==> src/rtl/alu_pkg.sv <==
// alu_pkg: shared opcodes, ALU selects, field positions and issue FSM states
package alu_pkg;
  localparam logic [3:0] OP_ADD  = 4'h0;
  localparam logic [3:0] OP_LHI  = 4'h1;
  localparam logic [3:0] OP_ADDI = 4'h2;
  localparam logic ALU_ADD = 1'b0;
  localparam logic ALU_LHI = 1'b1;
  localparam int OPC_LSB = 12;
  localparam int RD_LSB  = 9;
  localparam int RA_LSB  = 6;
  localparam int RB_LSB  = 3;
  typedef enum logic [1:0] {IDLE, OPRD, EXEC, WB} state_t;
  function automatic logic [15:0] sext6(input logic [5:0] v);
    return {{10{v[5]}}, v};
  endfunction
endpackage

==> src/rtl/alu_regfile.sv <==
// alu_regfile: 8x16 register file, one write port, three combinational read ports
module alu_regfile #(
  parameter bit          ZERO_R0      = 1'b1,
  parameter logic [15:0] RF_RESET_VAL = 16'h0000
) (
  input  logic        clk,
  input  logic        rst_n,
  input  logic        we,
  input  logic [2:0]  waddr,
  input  logic [15:0] wdata,
  input  logic [2:0]  ra_addr,
  output logic [15:0] ra_data,
  input  logic [2:0]  rb_addr,
  output logic [15:0] rb_data,
  input  logic [2:0]  dbg_addr,
  output logic [15:0] dbg_data
);
  logic [15:0] mem [8];
  always_ff @(posedge clk or negedge rst_n)
    if (!rst_n)
      for (int i = 0; i < 8; i++) mem[i] <= RF_RESET_VAL;
    else if (we && !(ZERO_R0 && waddr == 3'd0))
      mem[waddr] <= wdata;
  // r0 is masked on read so it stays zero whatever the reset value
  assign ra_data  = (ZERO_R0 && ra_addr  == 3'd0) ? '0 : mem[ra_addr];
  assign rb_data  = (ZERO_R0 && rb_addr  == 3'd0) ? '0 : mem[rb_addr];
  assign dbg_data = (ZERO_R0 && dbg_addr == 3'd0) ? '0 : mem[dbg_addr];
endmodule

==> src/rtl/alu_issue_ctrl.sv <==
// alu_issue_ctrl: decodes one instruction at a time, drives the external ALU
// and writes its result back to the register file
module alu_issue_ctrl
  import alu_pkg::*;
#(
  parameter bit          ZERO_R0      = 1'b1,
  parameter logic [15:0] RF_RESET_VAL = 16'h0000
) (
  input  logic        clk,
  input  logic        rst_n,
  input  logic [15:0] instr,
  input  logic        instr_valid,
  output logic        instr_ready,
  output logic [15:0] aluA,
  output logic [15:0] aluB,
  output logic        aluOp,
  input  logic [15:0] aluResult,
  output logic        done,
  output logic [2:0]  done_rd,
  output logic        illegal,
  input  logic [2:0]  dbg_addr,
  output logic [15:0] dbg_data
);
  state_t state, state_n;
  logic [15:0] instr_q, res_q, ra_data, rb_data;
  logic [3:0] opc;
  logic [2:0] rd, ra, rb;
  logic legal;
  assign opc   = instr_q[OPC_LSB +: 4];
  assign rd    = instr_q[RD_LSB +: 3];
  assign ra    = instr_q[RA_LSB +: 3];
  assign rb    = instr_q[RB_LSB +: 3];
  assign legal = opc == OP_ADD || opc == OP_LHI || opc == OP_ADDI;
  always_ff @(posedge clk or negedge rst_n)
    if (!rst_n) state <= IDLE;
    else state <= state_n;
  always_comb begin
    state_n     = state;
    instr_ready = state == IDLE;
    done        = state == WB && legal;
    illegal     = state == WB && !legal;
    done_rd     = rd;
    case (state)
      IDLE:    state_n = instr_valid ? OPRD : IDLE;
      OPRD:    state_n = EXEC;
      EXEC:    state_n = WB;
      default: state_n = IDLE;
    endcase
  end
  always_ff @(posedge clk or negedge rst_n)
    if (!rst_n) begin
      instr_q <= '0;
      aluA    <= '0;
      aluB    <= '0;
      aluOp   <= ALU_ADD;
      res_q   <= '0;
    end else begin
      if (state == IDLE && instr_valid) instr_q <= instr;
      if (state == OPRD) begin
        aluA  <= (opc == OP_ADD || opc == OP_ADDI) ? ra_data : '0;
        aluB  <= opc == OP_ADD  ? rb_data :
                 opc == OP_LHI  ? {8'h00, instr_q[7:0]} :
                 opc == OP_ADDI ? sext6(instr_q[5:0]) : '0;
        aluOp <= opc == OP_LHI ? ALU_LHI : ALU_ADD;
      end
      if (state == EXEC) res_q <= aluResult;
    end
  alu_regfile #(.ZERO_R0(ZERO_R0), .RF_RESET_VAL(RF_RESET_VAL)) u_rf (
    .clk      (clk),
    .rst_n    (rst_n),
    .we       (state == WB && legal),
    .waddr    (rd),
    .wdata    (res_q),
    .ra_addr  (ra),
    .ra_data  (ra_data),
    .rb_addr  (rb),
    .rb_data  (rb_data),
    .dbg_addr (dbg_addr),
    .dbg_data (dbg_data)
  );
endmodule

==> config.mk <==
export PLATFORM = asap7
export DESIGN_NAME = alu_issue_ctrl
export DESIGN_NICKNAME = d
export VERILOG_FILES = /design/src/rtl/alu_pkg.sv /design/src/rtl/alu_regfile.sv /design/src/rtl/alu_issue_ctrl.sv
export SDC_FILE = /design/constraint.sdc
export NUM_CORES = 1
export LEC_CHECK = 0
export BUFFER_PORTS_ARGS = -buffer_cell BUFx2_ASAP7_75t_R
export CAP_MARGIN = 10
export CORE_MARGIN = 1
export CORE_UTILIZATION = 45
export CORNER = WC
export CTS_CLUSTER_DIAMETER = 15
export DETAILED_ROUTE_END_ITERATION = 12
export GPL_ROUTABILITY_DRIVEN = 0
export HOLD_SLACK_MARGIN = 15.0
export PLACE_DENSITY = 0.72
export SLEW_MARGIN = 20
export SYNTH_ARGS = -nofsm -noshare
export SYNTH_HDL_FRONTEND = slang
export SYNTH_HIERARCHICAL = 1
export SYNTH_MINIMUM_KEEP_SIZE = 0
export SYNTH_SLANG_ARGS = --single-unit
==> constraint.sdc <==
# times in ps, capacitances in fF
create_clock -name clk -period 494 [get_ports clk]
set_input_delay 24.7 -clock clk [delete_from_list [all_inputs] [get_ports clk]]
set_output_delay 24.7 -clock clk [all_outputs]
set_load 3 [all_outputs]
# ---- Word level (Yosys, flattened, before mapping)
# Index checks and enable logic that the tools add are counted.
dict set report word_totals {
  ff_bits 195
  in_bits 38
  output_inout_bits 55
  word_cells 66
}
dict set report op_classes {
  order_cmp 5
  eq_ne 5
  n_mux 22
  bitwise_logic 4
  reduce_logical 16
}
# cell count
set ops {}
lappend ops {{16-bit 2-to-1 mux} 14}
lappend ops {{16-bit binary-select mux with 3-bit select} 3}
lappend ops {{128-bit bitwise mux} 1}
lappend ops {{16-bit demux with 3-bit select} 1}
lappend ops {{4-bit greater-or-equal comparator, second input constant} 4}
lappend ops {{3-bit inverter with 4-bit output} 4}
lappend ops {{3-bit zero test} 4}
lappend ops {{2-bit one-hot mux with 3 select lines} 1}
lappend ops {{1-bit logical AND} 5}
lappend ops {{2-bit equality test, second input constant} 2}
lappend ops {{4-bit by 1-bit equality test with 1-bit output, second input constant} 1}
lappend ops {{4-bit by 2-bit equality test with 1-bit output, second input constant} 1}
lappend ops {{4-bit zero test} 1}
lappend ops {{4-bit by 1-bit < comparator with 1-bit output, second input constant} 1}
lappend ops {{1-bit logical OR} 3}
lappend ops {{2-bit by 1-bit equality test with 1-bit output, second input constant} 1}
lappend ops {{1-bit zero test} 2}
lappend ops {{2-bit zero test} 1}
lappend ops {{1-bit 2-to-1 mux} 2}

# ---- Depth between registers and ports, before layout
# Gate-level depths: netlist of the first run.
dict set report logic_depth {
  ltp_word 6
  mapped_depth 9
  depth_no_buf 7
}

# ---- Hierarchy
# Netlist of the first run, hierarchy kept.
# module instances cells_each area_per_inst_um2 seq_area_each_um2
set modules_own_cells {}
lappend modules_own_cells {alu_regfile 1 940 125.534 42.457}
lappend modules_own_cells {alu_issue_ctrl 1 299 44.979 25.398}

# ---- Least setup slack after synthesis of the first run
# OpenSTA, ideal clock, no wires.
dict set report synth_path {
  kind {register to register}
  from {reg state[1]}
  to {reg u_rf/mem[96] in the netlist's numbering}
  setup_time_ps 34.7
  t_arrival_ps 487.7
  required_ps 459.3
  setup_slack_ps -28.4
  stages_incl_launch_ff 9
  path_buffers 3
  synth_period_minus_slack_ps 522.4
  cell_sequence {DFFASRHQNx1 -> INVx1 -> BUFx2 -> AND3x1 -> AND2x2 -> BUFx4f -> BUFx3 -> AND3x1 -> AO21x1}
}
dict set report synth_via {
  elab_chain_len 3
}
# element line
set synth_lines {}
lappend synth_lines {{start: declaration} alu_issue_ctrl.sv:24} ;# state_t state, state_n;
lappend synth_lines {{start signal: assignment} alu_issue_ctrl.sv:36} ;# else state <= state_n;
lappend synth_lines {{2-bit equality test} n/a}
lappend synth_lines {{1-bit logical AND} n/a}
lappend synth_lines {{via done} alu_issue_ctrl.sv:18} ;# output logic done,
lappend synth_lines {{1-bit logical AND} alu_regfile.sv:22} ;# else if (we && !(ZERO_R0 && waddr == 3'd0))
lappend synth_lines {{end signal: indexed assignment} alu_regfile.sv:23} ;# mem[waddr] <= wdata;
lappend synth_lines {{end: declaration} alu_regfile.sv:18} ;# logic [15:0] mem [8];
# The timed path passes the listed nets, and every way through them passes these cells.
# A chain may end at the register's enable or synchronous reset.

# ---- Worst setup path after layout of the first run
dict set report layout_path {
  from {reg u_rf/mem[39] in the netlist's numbering}
  to {out dbg_data[7]}
}
dict set report layout_via {
  elab_chain_len 4
}
# element line
set layout_lines {}
lappend layout_lines {{16-bit binary-select mux with 3-bit select} alu_regfile.sv:27} ;# assign dbg_data = (ZERO_R0 && dbg_addr == 3'd0) ? '0 : mem[dbg_addr];
lappend layout_lines {{16-bit 2-to-1 mux (not written as such) (2 in a row)} alu_regfile.sv:27}
lappend layout_lines {{16-bit 2-to-1 mux} alu_regfile.sv:27}
lappend layout_lines {{end: declaration} alu_issue_ctrl.sv:22} ;# output logic [15:0] dbg_data
# Every way passes these cells. The select of a mux whose other input is x is not followed.

==> results.json, run 1 <==
{
  "outcome": "finished, final reports clean",
  "hp-class": "input port to register",
  "min_from": "instr[7]",
  "yosys_warnings": 33,
  "synth.largest_area_cell": "DFFASRHQNx1",
  "critPathMostFrequentCell": "BUFx2",
  "initial_core_util": 0.459,
  "grt_pass1_wl_um": 6390,
  "die_y_um": 21.5,
  "worst-path-buf-inv": 2,
  "synth_top_area_frac": 0.398,
  "setup_tns_ps": 0,
  "r2r-end": "u_rf/mem[32]",
  "die-area_um2": 461,
  "cts_setup_buffers": 0,
  "cts_tree": "done",
  "whs_ps": 26.9,
  "grt_max_degree": 59,
  "reg2reg_slack_ps": 25,
  "cp-start-kind": "register",
  "hold_path_end": "instr_q[7]",
  "clk_pin_slew_ps": 27,
  "pre_cts_slack_ps": 47.6,
  "fin_cells": 1734,
  "hpwl_um": 3040,
  "nNetsFinal": 1617,
  "insertedDiodeCount": 0,
  "max_stage_delay_ps": 113,
  "grtUsageTotal": 0.110,
  "cpMaxStageDelayCell": "DFFASRHQNx1",
  "min_path_cells": 6,
  "worst_slack_ps": 17.2,
  "drv_slew": 0,
  "cpLargestDelayFamily": "flip-flops",
  "cts_root_buf": "BUFx4",
  "syn2layout_area_growth_pct": 17.2,
  "drc": 0,
  "drt.antenna.violating_nets": 0,
  "core_um2": 372,
  "avgSynthCellArea_um2": 0.138,
  "endpoint_kind": "primary output",
  "vias": 13549,
  "fmax_ghz": 2.10,
  "finalWirelength_um": 4180,
  "place_inst": 1568,
  "overflow": 0,
  "rr_startpoint": "instr_q[12]",
  "cp_max_fo": 3,
  "synth_cells": 1239,
  "p_leak_uw": 1.90,
  "fp.dieW_um": 21.5,
  "power_density_nw_per_um2": 9470,
  "final_hold_viol_count": 0,
  "mostFrequentLayoutCells": "BUFx2, DFFASRHQNx1, TIEHIx1",
  "grt_pass1_vias": 11442,
  "fin_crit_ps": 477,
  "fin_crit_sh": 0.965,
  "drv_cap": 0,
  "rr_worst_depth": 6,
  "row_count": 71,
  "cts_sinks": 179,
  "synthDistinctLibCells": 31,
  "critPathKind": "register to primary output",
  "port_buffers": 92,
  "drt_iter0_drc": 440,
  "rsz0062_at_grt": "false",
  "drive_gt1_frac": 0.377,
  "cp_data_required_time_ps": 469,
  "netlist_area_um2": 171,
  "drtPass1Iterations": 4,
  "clock_latency_ps": 131,
  "io_pins": 93,
  "final_common_cell": "BUFx2",
  "crit_chain": "BUFx2, NAND2x1, OA21x2, OA222x2, BUFx2",
  "synth_seq_area_share": 0.398,
  "placed_area_um2": 183,
  "final.setup_skew_ps": 10.5,
  "relSlewSlack": 0.308,
  "numCtsBuffers": 17,
  "viasPerCell": 7.81,
  "synth.area.top_cells": "DFFASRHQNx1, NAND2x1, AO21x1",
  "post_drt_wl_per_cell_um": 2.41,
  "design_area_um2": 200,
  "tightest_slew_ps": 221,
  "clockBufferDepth": 2,
  "ir_drop_mv": 3.53,
  "finalSetupViolCount": 0,
  "crit_arrival_ps": 452,
  "htreeDepth": 4,
  "synth_seq_cells": 179
}
through the flow:
step / power, uW / util
6_report: 1890 / 0.538
5_1_grt: 1960 / 0.538
3_3_place_gp: 1550 / 0.493
4_1_cts: 1880 / 0.537
3_5_place_dp: 1560 / 0.493
2_1_floorplan: 1420 / -
worst reg2reg max path, delay by kind of cell (launching register included):
kind,cells,stage delay (ps)
flip-flops,1,91
buffers and inverters,1,67
AO/OA/AOI/OAI,2,79
AND/OR/NAND/NOR,3,201
power breakdown:
group	internal [uW]	leakage, uW	switching, uW	total (uW)
clock	129	0.0981	146	275
sequential	432	0.357	82.4	515
combinational	501	1.45	600	1100
flip-flops by register name, indices dropped and copies added (netlist names):
name	cells
aluA	16
res_q	16
aluOp	1
instr_q	16
aluB	16
u_rf/mem	112
state	2
layout make-up:
| class | instances | area [um2] |
|---|---|---|
| Clock buffer | 17 | 3.37 |
| Clock inverter | 15 | 3.27 |
| Fill cell | 1910 | 172 |
| Inverter | 170 | 7.67 |
| Multi-Input combinational cell | 751 | 83.9 |
| Sequential cell | 179 | 67.9 |
| Tap cell | 142 | 4.14 |
| Tie cell | 179 | 7.83 |
| Timing Repair Buffer | 281 | 21.7 |
worst max path at each step:
stage / cells past startpoint / endpoint / slack, ps / startpoint
CTS: 4 / done / 14 / instr_q[15]
finish: 5 / dbg_data[7] / 17 / u_rf/mem[39]
global route: 5 / dbg_data[7] / 4 / u_rf/mem[39]
floorplan: 8 / u_rf/mem[96] / 14 / state[1]
global placement: 5 / aluB[11] / 53 / instr_q[3]
detailed placement: 5 / aluB[11] / 48 / instr_q[3]
kinds of logic (layout without fill, tap and decap cells):
logic type / after synthesis / in the layout / synth area share
xor+xnor: 1 / 1 / 0.000941
compound gates: 424 / 424 / 0.311
other cells: 2 / 179 / 0.000513
simple gates: 326 / 326 / 0.180
flops: 179 / 179 / 0.398
buf+inv: 307 / 483 / 0.110
synthesized netlist by cell type (all sizes together):
master and number:
DFFASRHQN 179, INV 170, NAND2 155, AO21 147, BUF 137, OA21 99
AND4 52, OA211 49, AO31 48, OA222 48, AND5 39, AND3 34
NOR2 34, AO32 17, AO221 14, AND2 6, OR3 3, OR4 3
AO211 2, TIEHI 2, XOR2 1
per-layer routing:
metal | vias up | GRT usage | wire (um)
M3 | 1049 | 0.208 | 1970
M6 | 0 | 0 | 0
M4 | 72 | 0.0275 | 516
M5 | 0 | 0.0226 | 76
M1 | 4913 | - | -
M7 | - | 0 | 0
M2 | 7515 | 0.281 | 1620
repair_timing:
item / 4_1_cts / 5_1_grt
setup endpoints to repair: 0 / 1
hold endpoints to repair: 212 / 2
hold buffers: 133 / 2
Note: power is estimated with default switching activity, not from simulation.
==> run 2: changes to the inputs <==
CORE_UTILIZATION = 55   (was 45)
PLACE_DENSITY = 0.83   (was 0.72)
SYNTH_HIERARCHICAL = not set   (was 1)
SYNTH_MINIMUM_KEEP_SIZE = not set   (was 0)
==> run 2 against run 1 <==
  * Sequential power up 31%
  * Fmax rose by 0.18%
  * Combinational power is essentially flat
  * Global-route usage rose by 2.5 points
  * Worst hold slack lost 6.7 ps
  * Final area down 2.8%
  * Non-clock buffer count fell by 2
  * Critical path depth stayed put
  * Critical path type unchanged
  * Largest power group unchanged
==> results.json, run 2 <==
{
  "whs_ps": 20.3,
  "pre_cts_slack_ps": 63.6,
  "synthArstFlopShare": 1.00,
  "cts_tree": "done",
  "row_count": 64,
  "clockBufferDepth": 2,
  "drt_iter0_drc": 503,
  "worst-path-buf-inv": 1,
  "synthDistinctLibCells": 36,
  "cpLargestDelayFamily": "compound AO/OA/AOI/OAI gates",
  "viasPerCell": 7.73,
  "final.setup_skew_ps": 8.42,
  "setup_tns_ps": 0,
  "endpoint_kind": "primary output",
  "synth_common_cells": "NAND2x1, DFFASRHQNx1, INVx1",
  "max_stage_delay_ps": 128,
  "drc": 0,
  "cts-hold-fix-buffers": 134,
  "die-area_um2": 377,
  "core_um2": 300,
  "fin_crit_ps": 476,
  "synth_top_area_frac": 0.407,
  "insertedDiodeCount": 0,
  "final_common_cell": "BUFx2",
  "ir_drop_mv": 3.76,
  "drv_cap": 0,
  "fp.dieW_um": 19.4,
  "cpMaxStageDelayCell": "DFFASRHQNx1",
  "design_area_um2": 194,
  "synth.area.top_cells": "DFFASRHQNx1, NAND2x1, OA21x2",
  "htreeDepth": 4,
  "crit_arrival_ps": 451,
  "port_buffers": 92,
  "cts_sinks": 179,
  "synth_cells": 1256,
  "synth_seq_cells": 179,
  "grt_pass1_vias": 11409,
  "post_drt_wl_per_cell_um": 2.44,
  "crit_chain": "NAND2x1, OA211x2, AO21x1, OA21x2, BUFx2",
  "worst_slack_ps": 18.0,
  "drtPass1Iterations": 4,
  "ys.flop_type": "DFFASRHQNx1",
  "drv_slew": 0,
  "fin_crit_sh": 0.964,
  "cp-start-kind": "register",
  "tightest_slew_ps": 216,
  "grt_pass1_wl_um": 6390,
  "finalWirelength_um": 4240,
  "largest_reg_flops": 112,
  "drive_gt1_frac": 0.373,
  "synth_most_common_cell": "NAND2x1",
  "relSlewSlack": 0.325,
  "nNetsFinal": 1633,
  "grt_max_degree": 68,
  "drt.antenna.violating_nets": 0,
  "top_register": "u_rf.mem",
  "numCtsBuffers": 17,
  "synth.largest_area_cell": "DFFASRHQNx1",
  "fin_util": 0.648,
  "power_density_nw_per_um2": 10500,
  "outcome": "finished, final reports clean",
  "cts_root_buf": "BUFx4",
  "initial_core_util": 0.557,
  "rsz0062_at_grt": "false",
  "hp-class": "input port to async pin",
  "clk_pin_slew_ps": 27,
  "synth_seq_area_share": 0.407,
  "cp_data_required_time_ps": 469,
  "fmax_ghz": 2.10,
  "overflow": 0,
  "critPathKind": "register to primary output",
  "syn2layout_area_growth_pct": 16.4,
  "netlist_area_um2": 167,
  "cts_setup_buffers": 0,
  "final_hold_viol_count": 0,
  "yosys_warnings": 1,
  "p_leak_uw": 1.90,
  "finalSetupViolCount": 0,
  "mostFrequentLayoutCells": "BUFx2, NAND2x1, DFFASRHQNx1, TIEHIx1, INVx1",
  "clock_latency_ps": 130,
  "grtUsageTotal": 0.134,
  "placed_area_um2": 179,
  "io_pins": 93,
  "hpwl_um": 3030,
  "cp_max_fo": 4,
  "avgSynthCellArea_um2": 0.133,
  "die_y_um": 19.4,
  "vias": 13423
}
==> run 2: changes by cell type after synthesis, sizes merged, moves of 34 or more <==
cell   previous run  this run
OA222            48         5
AND4             52         2
AO31             48         8
AO21            147       111
NAND2           155       194
OA211            49        85
AND2              6        47
AND5             39         5
==> run 2: layer usage <==
metal | share of wire | wire [um] | up-vias | global-route usage
M2 | 0.32 | 1350 | 7162 | 0.320
M7 | 0 | 0 | - | 0
M1 | - | - | 4740 | -
M6 | 0 | 0 | 0 | 0
M4 | 0.16 | 695 | 102 | 0.0356
M3 | 0.50 | 2120 | 1419 | 0.275
M5 | 0.019 | 81 | 0 | 0.0241
==> run 2: worst reg2reg max path: stages (launching register included) <==
cell         delay (ps)
DFFASRHQNx1         108
BUFx2                69
INVx1                29
AND2x2               74
BUFx6f               72
NOR2x1               28
AO21x1               39
BUFx2                28
==> run 2: final cells by class <==
type / count / area [um2]
Clock inverter: 13 / 1.66
Clock buffer: 19 / 3.62
Tap cell: 128 / 3.73
Fill cell: 1508 / 105
Sequential cell: 179 / 67.9
Multi-Input combinational cell: 794 / 81.1
Inverter: 145 / 6.46
Tie cell: 179 / 7.83
Timing Repair Buffer: 279 / 21.9
==> run 2: cells by family (layout without fill, tap and decap cells) <==
logic type                after synthesis  count (layout)  synth area share
AOI/OAI and AO/OA                     423             423             0.282
and+or+nand+nor                       370             370             0.203
buffers and inverters                 282             456             0.106
DFF                                   179             179             0.407
other                                   1             179          0.000262
xor gates and xnor gates                1               1          0.000962
==> run 2: power breakdown <==
part | internal (uW) | leakage (uW) | total [uW] | switching (uW)
combinational | 530 | 1.42 | 1100 | 573
clock | 131 | 0.0943 | 266 | 135
sequential | 510 | 0.384 | 676 | 166
total | 1170 | 1.90 | 2050 | 874
==> run 2: final timing paths <==
check                      cells after the start  slack (ps)          from            end
min                                            5          20         rst_n   u_rf.mem[58]
max reg2reg                                    7          38      state[1]       res_q[8]
max in group asynchronous                      6         367         rst_n  u_rf.mem[105]
min reg2reg                                    1          86         aluOp          aluOp
min in group clk                               6          26  aluResult[7]       res_q[7]
max                                            5          18  u_rf.mem[79]   dbg_data[15]
==> run 2: through the flow <==
| step | cells | power, uW |
|---|---|---|
| 2_1_floorplan | 1434 | 1560 |
| 3_3_place_gp | 1570 | 1690 |
| 3_5_place_dp | 1570 | 1710 |
| 4_1_cts | 1736 | 2020 |
| 5_1_grt | 1736 | 2100 |
| 6_report | 1736 | 2050 |
==> run 3: changes to the inputs <==
BUFFER_PORTS_ARGS = not set   (was -buffer_cell BUFx2_ASAP7_75t_R)
DONT_BUFFER_PORTS = 1   (was not set)
PLACE_DENSITY = 0.8   (was 0.83)
==> run 3 against run 2 <==
  * Clock-buffer cell count is 1 higher
  * Global-route usage down 0.81 points
  * Worst setup slack better by 15 ps
  * Non-clock buffer count shrank 68
  * Critical endpoint is now instr_q[10]
  * Largest power group unchanged
==> results.json, run 3 (synthesis gave the netlist of run 2 again) <==
{
  "outcome": "finished, final reports clean",
  "fin_crit_sh": 0.934,
  "cp-start-kind": "register",
  "drv_slew": 0,
  "syn2layout_area_growth_pct": 13.7,
  "endpoint_kind": "register",
  "viasPerCell": 7.72,
  "largest_reg_flops": 112,
  "row_count": 64,
  "grt_max_degree": 141,
  "wl_m4_um": 718,
  "cp_data_required_time_ps": 614,
  "wl_m2_um": 1380,
  "finalPower_uw": 2010,
  "core_um2": 300,
  "clock_latency_ps": 131,
  "worst-path-buf-inv": 4,
  "placed_area_um2": 171,
  "fillers": 1523,
  "cts-hold-fix-buffers": 168,
  "finalWirelength_um": 4000,
  "fin_cells": 1668,
  "p_leak_uw": 1.82,
  "hp-class": "input port to register",
  "final.setup_skew_ps": 9.68,
  "cts_tree": "done",
  "max_stage_delay_ps": 101,
  "vias": 12873,
  "drtPass1Iterations": 5,
  "ir_drop_mv": 4.41,
  "rsz0062_at_grt": "false",
  "place_inst": 1466,
  "grt_pass1_wl_um": 6060,
  "port_buffers": 0,
  "drc": 0,
  "setup_tns_ps": 0,
  "htreeDepth": 4,
  "cts_sinks": 179,
  "cp_max_fo": 33,
  "drt.antenna.violating_nets": 0,
  "final_hold_viol_count": 0,
  "power_density_nw_per_um2": 10600,
  "io_pins": 93,
  "grtUsageTotal": 0.126,
  "die-area_um2": 377,
  "post_drt_wl_per_cell_um": 2.40,
  "die_y_um": 19.4,
  "crit_arrival_ps": 581,
  "fp.dieW_um": 19.4,
  "critPathMostFrequentCell": "BUFx2",
  "overflow": 0,
  "cts_setup_buffers": 0,
  "cpLargestDelayFamily": "buffers and inverters",
  "final_common_cell": "NAND2x1",
  "fmax_ghz": 2.17,
  "fin_crit_ps": 461,
  "numCtsBuffers": 17,
  "clockBufferDepth": 2,
  "cpMaxStageDelayCell": "DFFASRHQNx1",
  "initial_core_util": 0.557,
  "critPathKind": "register to register",
  "insertedDiodeCount": 0,
  "clk_pin_slew_ps": 27,
  "whs_ps": 19.2,
  "mostFrequentLayoutCells": "NAND2x1, BUFx2, DFFASRHQNx1, TIEHIx1, INVx1",
  "route.m3.wl_um": 1830,
  "relSlewSlack": 0.308,
  "routed.top_layer": "M6",
  "top_register": "u_rf.mem",
  "design_area_um2": 190,
  "drive_gt1_frac": 0.345,
  "grt_pass1_vias": 10832,
  "hpwl_um": 2820,
  "tightest_slew_ps": 221,
  "drv_cap": 0,
  "crit_chain": "BUFx2, AND3x1, BUFx3, NOR2x1, AO21x1, BUFx2, BUFx2",
  "cts_root_buf": "BUFx4",
  "drt_iter0_drc": 472,
  "nNetsFinal": 1565,
  "finalSetupViolCount": 0
}
[run 3: per-layer routing]
metal,vias up,GRT usage
M6,0,0
M7,-,0
M1,4604,-
M5,2,0.0171
M2,6887,0.321
M4,103,0.0490
M3,1277,0.234
[run 3: stage by stage]
stage | util | setup slack (ps)
finish | 0.633 | 32.7
global route | 0.633 | 15.2
CTS | 0.630 | 42.5
detailed placement | 0.570 | 53.3
global placement | 0.570 | 59.7
floorplan | - | 97.5
[run 3: cell type report]
cell class	instances	area [um2]	share of cell area
sequential	179	67.9	0.358
tap	128	3.73	0.0197
clock inverter	12	1.57	0.00830
tie	179	7.83	0.0413
inverter	145	6.46	0.0341
clock buffer	20	3.85	0.0203
multi-input combinational	794	81.1	0.428
timing repair buffer	211	17.2	0.0909
[run 3: report_power, final]
group          switching [uW]  internal [uW]  leakage, uW
registers                 165            510        0.384
clock network             136            138       0.0983
logic                     547            511         1.34
total                     849           1160         1.82
[run 3: path summary, 6_finish.rpt]
path / start / to / slack (ps) / depth (start not counted)
min in group asynchronous: rst_n / u_rf.mem[31] / 21 / 6
max reg2reg: state[1] / instr_q[10] / 33 / 7
max in group asynchronous: rst_n / u_rf.mem[22] / 274 / 8
max: state[1] / instr_q[10] / 33 / 7
min: instr_valid / state[0] / 19 / 4
min reg2reg: aluOp / aluOp / 86 / 1
[run 3: worst min-delay path, stage by stage]
cell and delay [ps]:
BUFx2 24, AND3x1 23, BUFx3 58, AO21x1 42
